<file path="src/rtl/dot_collector_pkg.sv">
// Shared tile geometry, screen size and the dot_collector state encoding.
package dot_collector_pkg;

   localparam int tile_size    = 20;
   localparam int tile_col_num = 32;
   localparam int tile_row_num = 24;
   localparam int WIDTH        = 640;
   localparam int HEIGHT       = 480;

   localparam logic [15:0] BCD_MAX = 16'h9999;

   typedef enum logic [1:0] {
      LOAD    = 2'd0,
      RUN     = 2'd1,
      CLEARED = 2'd2
   } state_t;

endpackage

</file>
<file path="src/rtl/dot_score_accum.sv">
// Saturating score accumulator: plain binary by default, packed 4-digit BCD
// when DOT_SCORE_BCD_EN is defined (SCORE_W must then be 16).
module dot_score_accum
   import dot_collector_pkg::*;
#(
   parameter int POINTS  = 10,
   parameter int SCORE_W = 16
)
(
   input  logic               clk,
   input  logic               reset,
   input  logic               add,
   output logic [SCORE_W-1:0] score
);

   logic [SCORE_W-1:0] score_next;

`ifdef DOT_SCORE_BCD_EN
   localparam logic [7:0] POINTS_BCD = 8'(((POINTS / 10) * 16) + (POINTS % 10));

   logic [SCORE_W-1:0] addend;
   logic [SCORE_W-1:0] sum;
   logic [4:0]         carry;

   assign addend   = {8'h00, POINTS_BCD};
   assign carry[0] = 1'b0;

   // Ripple decimal carry across the four packed digits.
   for (genvar gi = 0; gi < 4; gi++) begin : g_digit
      logic [4:0] raw;
      assign raw          = {1'b0, score[4*gi +: 4]} + {1'b0, addend[4*gi +: 4]} + {4'd0, carry[gi]};
      assign carry[gi+1]  = (raw > 5'd9);
      assign sum[4*gi +: 4] = carry[gi+1] ? (raw[3:0] + 4'd6) : raw[3:0];
   end

   assign score_next = carry[4] ? BCD_MAX : sum;
`else
   logic [SCORE_W:0] sum_wide;

   assign sum_wide   = {1'b0, score} + (SCORE_W+1)'(POINTS);
   assign score_next = sum_wide[SCORE_W] ? '1 : sum_wide[SCORE_W-1:0];
`endif

   always_ff @(posedge clk or negedge reset) begin
      if (!reset) begin
         score <= '0;
      end else if (add) begin
         score <= score_next;
      end
   end

endmodule

</file>
<file path="src/rtl/dot_collector.sv">
// Live dot map owner: loads the level map, clears dots under the player
// through a two-stage pipeline and scores them; DOT_SCORE_BCD_EN selects BCD score.
module dot_collector
   import dot_collector_pkg::*;
#(
   parameter int COLS    = tile_col_num,
   parameter int ROWS    = tile_row_num,
   parameter int TILE    = tile_size,
   parameter int X_W     = $clog2(WIDTH),
   parameter int Y_W     = $clog2(HEIGHT),
   parameter int POINTS  = 10,
   parameter int SCORE_W = 16
)
(
   input  logic                 clk,
   input  logic                 reset,
   input  logic [X_W-1:0]       x,
   input  logic [Y_W-1:0]       y,
   input  logic [COLS*ROWS-1:0] init_dots,
   input  logic                 restart,
   output logic [COLS*ROWS-1:0] tilemap_dots,
   output logic [SCORE_W-1:0]   score,
   output logic [9:0]           dots_left,
   output logic                 dot_eaten,
   output logic                 level_clear,
   output logic                 ready
);

   localparam int N     = COLS * ROWS;
   localparam int IDX_W = $clog2(N);

   localparam logic [X_W:0] X_LIM = (X_W+1)'(COLS * TILE);
   localparam logic [Y_W:0] Y_LIM = (Y_W+1)'(ROWS * TILE);

   state_t state, state_next;

   logic [IDX_W-1:0] scan_idx;
   logic             scan_last;
   logic [9:0]       load_total;

   logic             in_range;
   logic [IDX_W-1:0] tile_col;
   logic [IDX_W-1:0] tile_row;
   logic [IDX_W-1:0] idx_calc;
   logic [IDX_W-1:0] idx_q;
   logic             idx_v;

   logic             eat;
   logic             add;

   assign scan_last  = (scan_idx == IDX_W'(N - 1));
   assign load_total = dots_left + {9'd0, init_dots[scan_idx]};

   // Stage 1: tile index of the current pixel position.
   assign in_range = ({1'b0, x} < X_LIM) && ({1'b0, y} < Y_LIM);
   assign tile_col = IDX_W'(x / X_W'(TILE));
   assign tile_row = IDX_W'(y / Y_W'(TILE));
   assign idx_calc = IDX_W'(COLS) * tile_row + tile_col;

   // Stage 2: eat only while running; a coincident restart suppresses scoring.
   assign eat = (state == RUN) && idx_v && tilemap_dots[idx_q];
   assign add = eat && !restart;

   assign ready       = (state != LOAD);
   assign level_clear = (state == CLEARED);

   always_ff @(posedge clk or negedge reset) begin
      if (!reset) begin
         state <= LOAD;
      end else begin
         state <= state_next;
      end
   end

   always_comb begin
      state_next = state;
      case (state)
         LOAD: begin
            if (scan_last) begin
               state_next = (load_total == 10'd0) ? CLEARED : RUN;
            end
         end
         RUN: begin
            if (eat && dots_left == 10'd1) begin
               state_next = CLEARED;
            end
         end
         CLEARED: begin
            state_next = CLEARED;
         end
         default: begin
            state_next = LOAD;
         end
      endcase
      if (restart) begin
         state_next = LOAD;
      end
   end

   always_ff @(posedge clk or negedge reset) begin
      if (!reset) begin
         idx_q <= '0;
         idx_v <= 1'b0;
      end else begin
         idx_q <= in_range ? idx_calc : '0;
         idx_v <= in_range && (state == RUN) && !restart;
      end
   end

   always_ff @(posedge clk or negedge reset) begin
      if (!reset) begin
         scan_idx     <= '0;
         tilemap_dots <= '0;
         dots_left    <= '0;
         dot_eaten    <= 1'b0;
      end else if (restart) begin
         scan_idx  <= '0;
         dots_left <= '0;
         dot_eaten <= 1'b0;
      end else begin
         dot_eaten <= 1'b0;
         case (state)
            LOAD: begin
               if (scan_idx == '0) begin
                  tilemap_dots <= init_dots;
               end
               dots_left <= load_total;
               scan_idx  <= scan_last ? '0 : scan_idx + 1'b1;
            end
            RUN: begin
               if (eat) begin
                  tilemap_dots[idx_q] <= 1'b0;
                  dots_left           <= dots_left - 10'd1;
                  dot_eaten           <= 1'b1;
               end
            end
            default: begin
            end
         endcase
      end
   end

   dot_score_accum #(
      .POINTS  (POINTS),
      .SCORE_W (SCORE_W)
   ) u_accum (
      .clk   (clk),
      .reset (reset),
      .add   (add),
      .score (score)
   );

endmodule

</file>
<file path="config.mk">
export PLATFORM = ihp-sg13g2
export DESIGN_NAME = dot_collector
export DESIGN_NICKNAME = d
export VERILOG_FILES = /design/src/rtl/dot_collector_pkg.sv /design/src/rtl/dot_score_accum.sv /design/src/rtl/dot_collector.sv
export SDC_FILE = /design/constraint.sdc
export NUM_CORES = 2
export LEC_CHECK = 0
export BUFFER_PORTS_ARGS = -buffer_cell sg13g2_buf_4
export CORE_AREA = 30 30 513 516
export CTS_BUF_LIST = sg13g2_buf_8
export CTS_CLUSTER_SIZE = 7
export DETAILED_ROUTE_END_ITERATION = 7
export DIE_AREA = 0 0 543 546
export PLACE_DENSITY = 0.77
export SLEW_MARGIN = 20
export SYNTH_ARGS = -nofsm -noshare
export SYNTH_HDL_FRONTEND = slang
export SYNTH_SLANG_ARGS = --single-unit
</file>
<file path="constraint.sdc">
create_clock -name clk -period 2.7 [get_ports clk]
set_clock_uncertainty 0.2 [all_clocks]
set_input_delay 0 -clock clk [delete_from_list [all_inputs] [get_ports clk]]
set_output_delay 0 -clock clk [all_outputs]
set_load 0.005 [all_outputs]
</file>
# Word-level counts from Yosys, hierarchy flattened
# Index checks and enable logic that the tools add are counted.
# op_classes
addsub	5
div_mod_pow	2
order_cmp	5
eq_ne	9
mux	25
n_bitwise	3
n_reduce_logical	19
# ops
op	n
$mux 768	2
$pmux 768 s2	1
$and 768x768->768	1
$not 768->768	1
$mux 10	6
$lt 10x11->1 const B	2
$bmux 1 s10	2
$logic_not 10->1	2
$pmux 10 s2	1
$add 16x4->17 const B	1
$mux 16	1
$add 10x1->10	1
$add 10x1->10 const B	1
$add 10x10->10	1
$demux 1 s10	1
$div 10x5->10 const B	1
$div 9x5->10 const B	1
$eq 10x1->1 const B	1
$eq 10x10->1 const B	1
$ge 10x1->1 const B	1
$lt 10x10->1 const B	1
$sub 10x1->10 const B	1
$lt 9x9->1 const B	1
$logic_and 1x1->1	8
other kinds (15)	28
# totals
reg_bits	818
output_inout_bits	797
elab_cells	76

# Longest topological paths before layout
# logic_depth
ltp_word	8
mapped_depth	20

# Hierarchy
# Synthesis repeated with hierarchy kept, for this count alone.
# hier_totals
hier_cells	6667
area_unflattened_um2	105276.3
# modules_own_cells
mod	instances	cells_per_inst	area_each_um2	seq_area_each_um2
dot_collector	1	6580	103719.5	39289.0
dot_score_accum	1	87	1556.8	783.8

# Least setup slack after synthesis
# No wires, ideal clock.
# synth_timing
path_type	flip-flop to flip-flop
start	reg idx_q[0]
end	reg tilemap_dots[0]
setup_time_ns	0.130
arrival_ns	2.141
required_time_ns	2.370
setup_slack_ns	0.229
path_stages_with_launch	21
path_cell_list	dfrbpq_1 buf_8 buf_16 buf_16 buf_16 mux2_1 nand2_2 nand4_1 or4_1 a22oi_1 nand4_1 nor4_2 nor3_2 buf_8 o21ai_1 buf_8 buf_16 buf_16 buf_16 o21ai_1 o21ai_1
# synth_between
elab_chain_cells	8
word_cells_on_any_way	14
cone_classes	order compare: 2; eq/ne: 1; mux: 6; bitwise: 2; reduce/logical: 3
# synth_rtl
item	line_no	rtl
start, declared	dot_collector.sv:45	logic [IDX_W-1:0] idx_q;
start signal, assigned	dot_collector.sv:105	idx_q <= in_range ? idx_calc : '0;
$lt 10x11->1 (implied by the code) / $ge 10x1->1 (equally long branches)	dot_collector.sv:132	tilemap_dots[idx_q] <= 1'b0;
$logic_and 1x1->1 (implied by the code)	dot_collector.sv:132	
$mux 1 (implied by the code)	dot_collector.sv:132	
$demux 1 s10	dot_collector.sv:132	
$not 768->768 (no source line)	--	
$and 768x768->768 (no source line)	--	
$mux 768	dot_collector.sv:131	if (eat) begin
$pmux 768 s2	dot_collector.sv:122	case (state)
end signal, assigned	dot_collector.sv:125	tilemap_dots <= init_dots;
end, declared	dot_collector.sv:21	output logic [COLS*ROWS-1:0] tilemap_dots,
# Several ways; a longest one is shown, not always the timed one. The select of a mux whose other input is x is not followed.
# A chain may end at the register's enable or synchronous reset.

# Worst setup path after layout
# layout_timing
start	reg idx_q[0]
end	reg tilemap_dots[402]
# The elaborated chain is that of the path after synthesis.

==> summary.md <==
The run finished, with violations left. The checks that failed: design-rule violations, max-fanout violations, negative setup slack. The startpoint identified for the worst register-to-register timing path is idx_q[0]. The post-synthesis xor/xnor area fraction was 0.241%.

At the end of routability-driven placement, the weighted congestion stood at 0.720. The total power per unit cell area was 300 mW/mm^2. The path category of the worst min-delay check is input port to asynchronous set/reset pin. The final sum of negative setup slack is -704710 ps, and the critical path data required time is 2810 ps. The number of maximum-capacitance constraint violations was 0; the width of the chip was 543 um. The total of buffers placed on input and output ports was 1582. Setup repair after global routing could not meet its margin everywhere. The number of antenna violations at the first check in global routing came out at 14. The total count of max-transition violations in the final report came out at 0. The endpoint identified for the worst register-to-register timing path is tilemap_dots[402]. The run gives 4 as the maximum clock insertion buffer count. The logs give 800 for the number of setup violations in the final report and 0.131 mm^2 for the post-detailed-placement cell area.

Synthesis produced a netlist whose cell count is 6548. In this run the biggest area consumer among cell types represents 39.2% of the synthesized area. Entering global routing, the biggest net connects 17 pins. Of all nets on the critical path, the largest fanout is 8.

For this run, the number of standard cells in the final layout without fillers is 10800. STA classifies the critical path startpoint as a register. The number of clock sinks seen by CTS is 818. At the worst endpoint, the arrival time is 3890 ps.

The core region is 0.233 mm^2. Relative to the synthesized area, the layout overhead comes to 62.2%. The first global-routing pass estimated 891 mm of wire.

For this configuration, the core starts out at a cell density of 43.8%. The number of cells on the worst reg-to-reg path was 22. In the routed layout, each cell is associated on average with a via count of 8.70. For this run, the post-layout net count is 11600.

Global routing consumed, over all layers together, 28.7% of the routing resources. The area of the mapped netlist was 0.102 mm^2; the ratio of final minimum period to clock period was 140%. Summed over all cells, the static leakage comes to 6.44 uW.

For this run, the top clock speed supported by timing is 0.265 GHz. Including well taps, the total number of placed cells is 8936. Detailed placement finished with a half-perimeter wire length of 461 mm.

Among all flip-flop cells after synthesis, the most frequent one is sg13g2_dfrbpq_1. The post-route minimum period was 3770 ps. Start-to-end type of the worst setup path: register to register.

After the first detailed-routing iteration, the DRC count stood at 18700. Headroom to the max-slew limit came out at 76.3%. The die height works out to 546 um. The logs give 14.9 mV for the worst vdd rail ir drop and 167 for the number of buffers created by CTS. After clock tree synthesis, the clock-pin slew on the worst setup and hold paths is 40 ps.

Length of the first detailed-routing pass in iterations: 8. The cell taking the most area after synthesis is sg13g2_dfrbpq_1. The mean post-synth cell area is 15.6 um^2. Summing the areas of all and, or, nand and nor instances in the mapped netlist gives 8.48% of the synthesized area.

The tools report the number of tap instances as 0. The max-fanout violation count is 1, and the final critical-path setup slack is -1070 ps. The floorplan has 128 rows. The logs give 0 for the number of failing hold endpoints at the final stage and -1070 ps for the reg-to-reg setup timing slack. Ranked by total cell area, the synthesized netlist is headed by sg13g2_dfrbpq_1, sg13g2_o21ai_1, sg13g2_mux2_1, sg13g2_a21oi_1, sg13g2_mux4_1.

The remaining number of nets flagged by the antenna check after routing was 0; the slew at the pin closest to its max-slew limit was 594 ps. Synthesis produced a netlist with a net count of 7338. After synthesis, the netlist uses 35 different library cells. Cells fill 71.1% of the core in the end. Across all layers, the routed design uses 93900 vias. Yosys instantiated no cell more often than sg13g2_o21ai_1. For the final design instance area without fill, the log shows 0.166 mm^2.

Register bit total from synthesis: 818. By area, the combinational part of the netlist is dominated by compound AO/OA/AOI/OAI gates. The tree is rooted in a sg13g2_buf_8. In this run the count of I/O pins placed on the die edge is 1587. Multiplexer cells account for 14.3% of the synthesized area. Sorting the synthesized cells by how often they occur yields sg13g2_o21ai_1, sg13g2_a21oi_1, sg13g2_dfrbpq_1. The warning count from the yosys run is 1, and the post-synthesis sequential area ratio is 39.2%. The remaining design rule violation count is 87. The via count of the first global-routing pass was 79800.

TritonCTS built the clock tree. For the worst-skew pair, the clock arrives at the later sink with an insertion delay of 520 ps. For this block, the routed nets add up to 729 mm of wire.

The worst setup path is captured at a register. After detailed routing, the average wire length per cell comes to 67.5 um. In the final layout, the share of cells above drive strength 1 is 22.7%. H-tree depth: 5. The die covers 0.296 mm^2.

The synthesized-area fraction occupied by ao, oa, aoi and oai cells works out to 23.2%. The run gives 0 as the leftover overflow at the end of global routing.
worst max path at each step:
stage	cells past startpoint	endpoint	slack, ps	startpoint
3_3_place_gp	19	tilemap_dots[336]	-770	idx_q[0]
5_1_grt	24	tilemap_dots[18]	-1010	idx_q[0]
2_1_floorplan	20	tilemap_dots[0]	230	idx_q[0]
3_5_place_dp	20	tilemap_dots[241]	-930	idx_q[0]
4_1_cts	20	tilemap_dots[311]	-520	idx_q[0]
6_report	22	tilemap_dots[402]	-1070	idx_q[0]
placed cells by master (no fill, tap or decap), drive strengths merged:
| cell type | netlist | final |
|---|---|---|
| buf | 763 | 3422 |
| o21ai | 1613 | 1613 |
| dlygate4sd3 | 0 | 1571 |
| a21oi | 846 | 846 |
| dfrbpq | 818 | 818 |
| inv | 793 | 797 |
| mux2 | 442 | 442 |
| nand3 | 317 | 317 |
| nor2 | 181 | 181 |
| mux4 | 174 | 174 |
| nand2 | 138 | 138 |
| nand4 | 102 | 102 |
| a22oi | 64 | 64 |
| nand2b | 48 | 48 |
| a221oi | 43 | 43 |
| nor2b | 35 | 35 |
| nor3 | 31 | 31 |
| and2 | 25 | 25 |
| or4 | 23 | 23 |
| or2 | 18 | 18 |
| antennanp | 0 | 17 |
| nor4 | 17 | 17 |
| xnor2 | 13 | 13 |
| a21o | 10 | 10 |
| and3 | 8 | 8 |
| or3 | 8 | 8 |
| nand3b | 7 | 7 |
| and4 | 7 | 7 |
| xor2 | 4 | 4 |
power by group:
group	internal, uW	switching, uW
Combinational	8630	9490
Clock	4880	4290
Sequential	19900	2500
Total	33500	16300
layer usage:
layer   up-vias  wire [um]  global-route usage, %
Metal1    32200          -                      -
Metal2    42200     240000                   57.0
Metal3    15100     268000                   41.5
Metal4     4357     174000                   16.1
Metal5        -      46400                   3.06
stage by stage:
stage	total power, uW	hold slack, ps	setup WS (ps)
2_1_floorplan	26600	-103	229
3_3_place_gp	35600	-20.5	-774
3_5_place_dp	35800	-17.3	-927
4_1_cts	46100	19.4	-524
5_1_grt	49800	5.11	-1010
6_report	49800	109	-1070
timing repair:
action,4_1_cts,5_1_grt
setup buffers,32,76
hold buffers,1571,0
cloned,0,0
pin swaps,257,168
endpoints found under the setup margin,797,800
endpoints found under the hold margin,922,0
gates resized for setup,230,134
cell type report:
type / instances / area, um^2
clock inverters: 4 / 23.6
flip-flops and latches: 818 / 40100
inverters: 793 / 4320
diodes: 17 / 92.5
clock buffers: 178 / 4200
repair buffers: 4815 / 69800
multi-input cells: 4174 / 47400
fillers: 8575 / 67500
cell families after synthesis:
family          Yosys count
compound gates         2576
xor+xnor                 17
buf+inv                1556
flops                   818
mux                     616
simple gates            965
sequential cells by signal (all words and copies together) (netlist names):
name	cells
scan_idx	10
state	2
tilemap_dots	768
idx_v	1
dot_eaten	1
idx_q	10
u_accum.score	16
dots_left	10
critical path, stage by stage, from the launching register on:
cell and delay [ps]:
sg13g2_dfrbpq_2 240, sg13g2_buf_16 110, sg13g2_buf_16 80, sg13g2_buf_4 100, sg13g2_buf_16 80, sg13g2_buf_8 110
sg13g2_mux4_1 360, sg13g2_a22oi_1 200, sg13g2_nand4_1 270, sg13g2_buf_2 160, sg13g2_a22oi_1 90, sg13g2_nand2_2 80
sg13g2_buf_8 100, sg13g2_nor4_2 140, sg13g2_buf_2 120, sg13g2_nor3_2 40, sg13g2_o21ai_1 210, sg13g2_buf_8 170
sg13g2_buf_8 110, sg13g2_buf_16 100, sg13g2_buf_8 80, sg13g2_o21ai_1 130, sg13g2_o21ai_1 170
(Power assumes the default switching activity.)
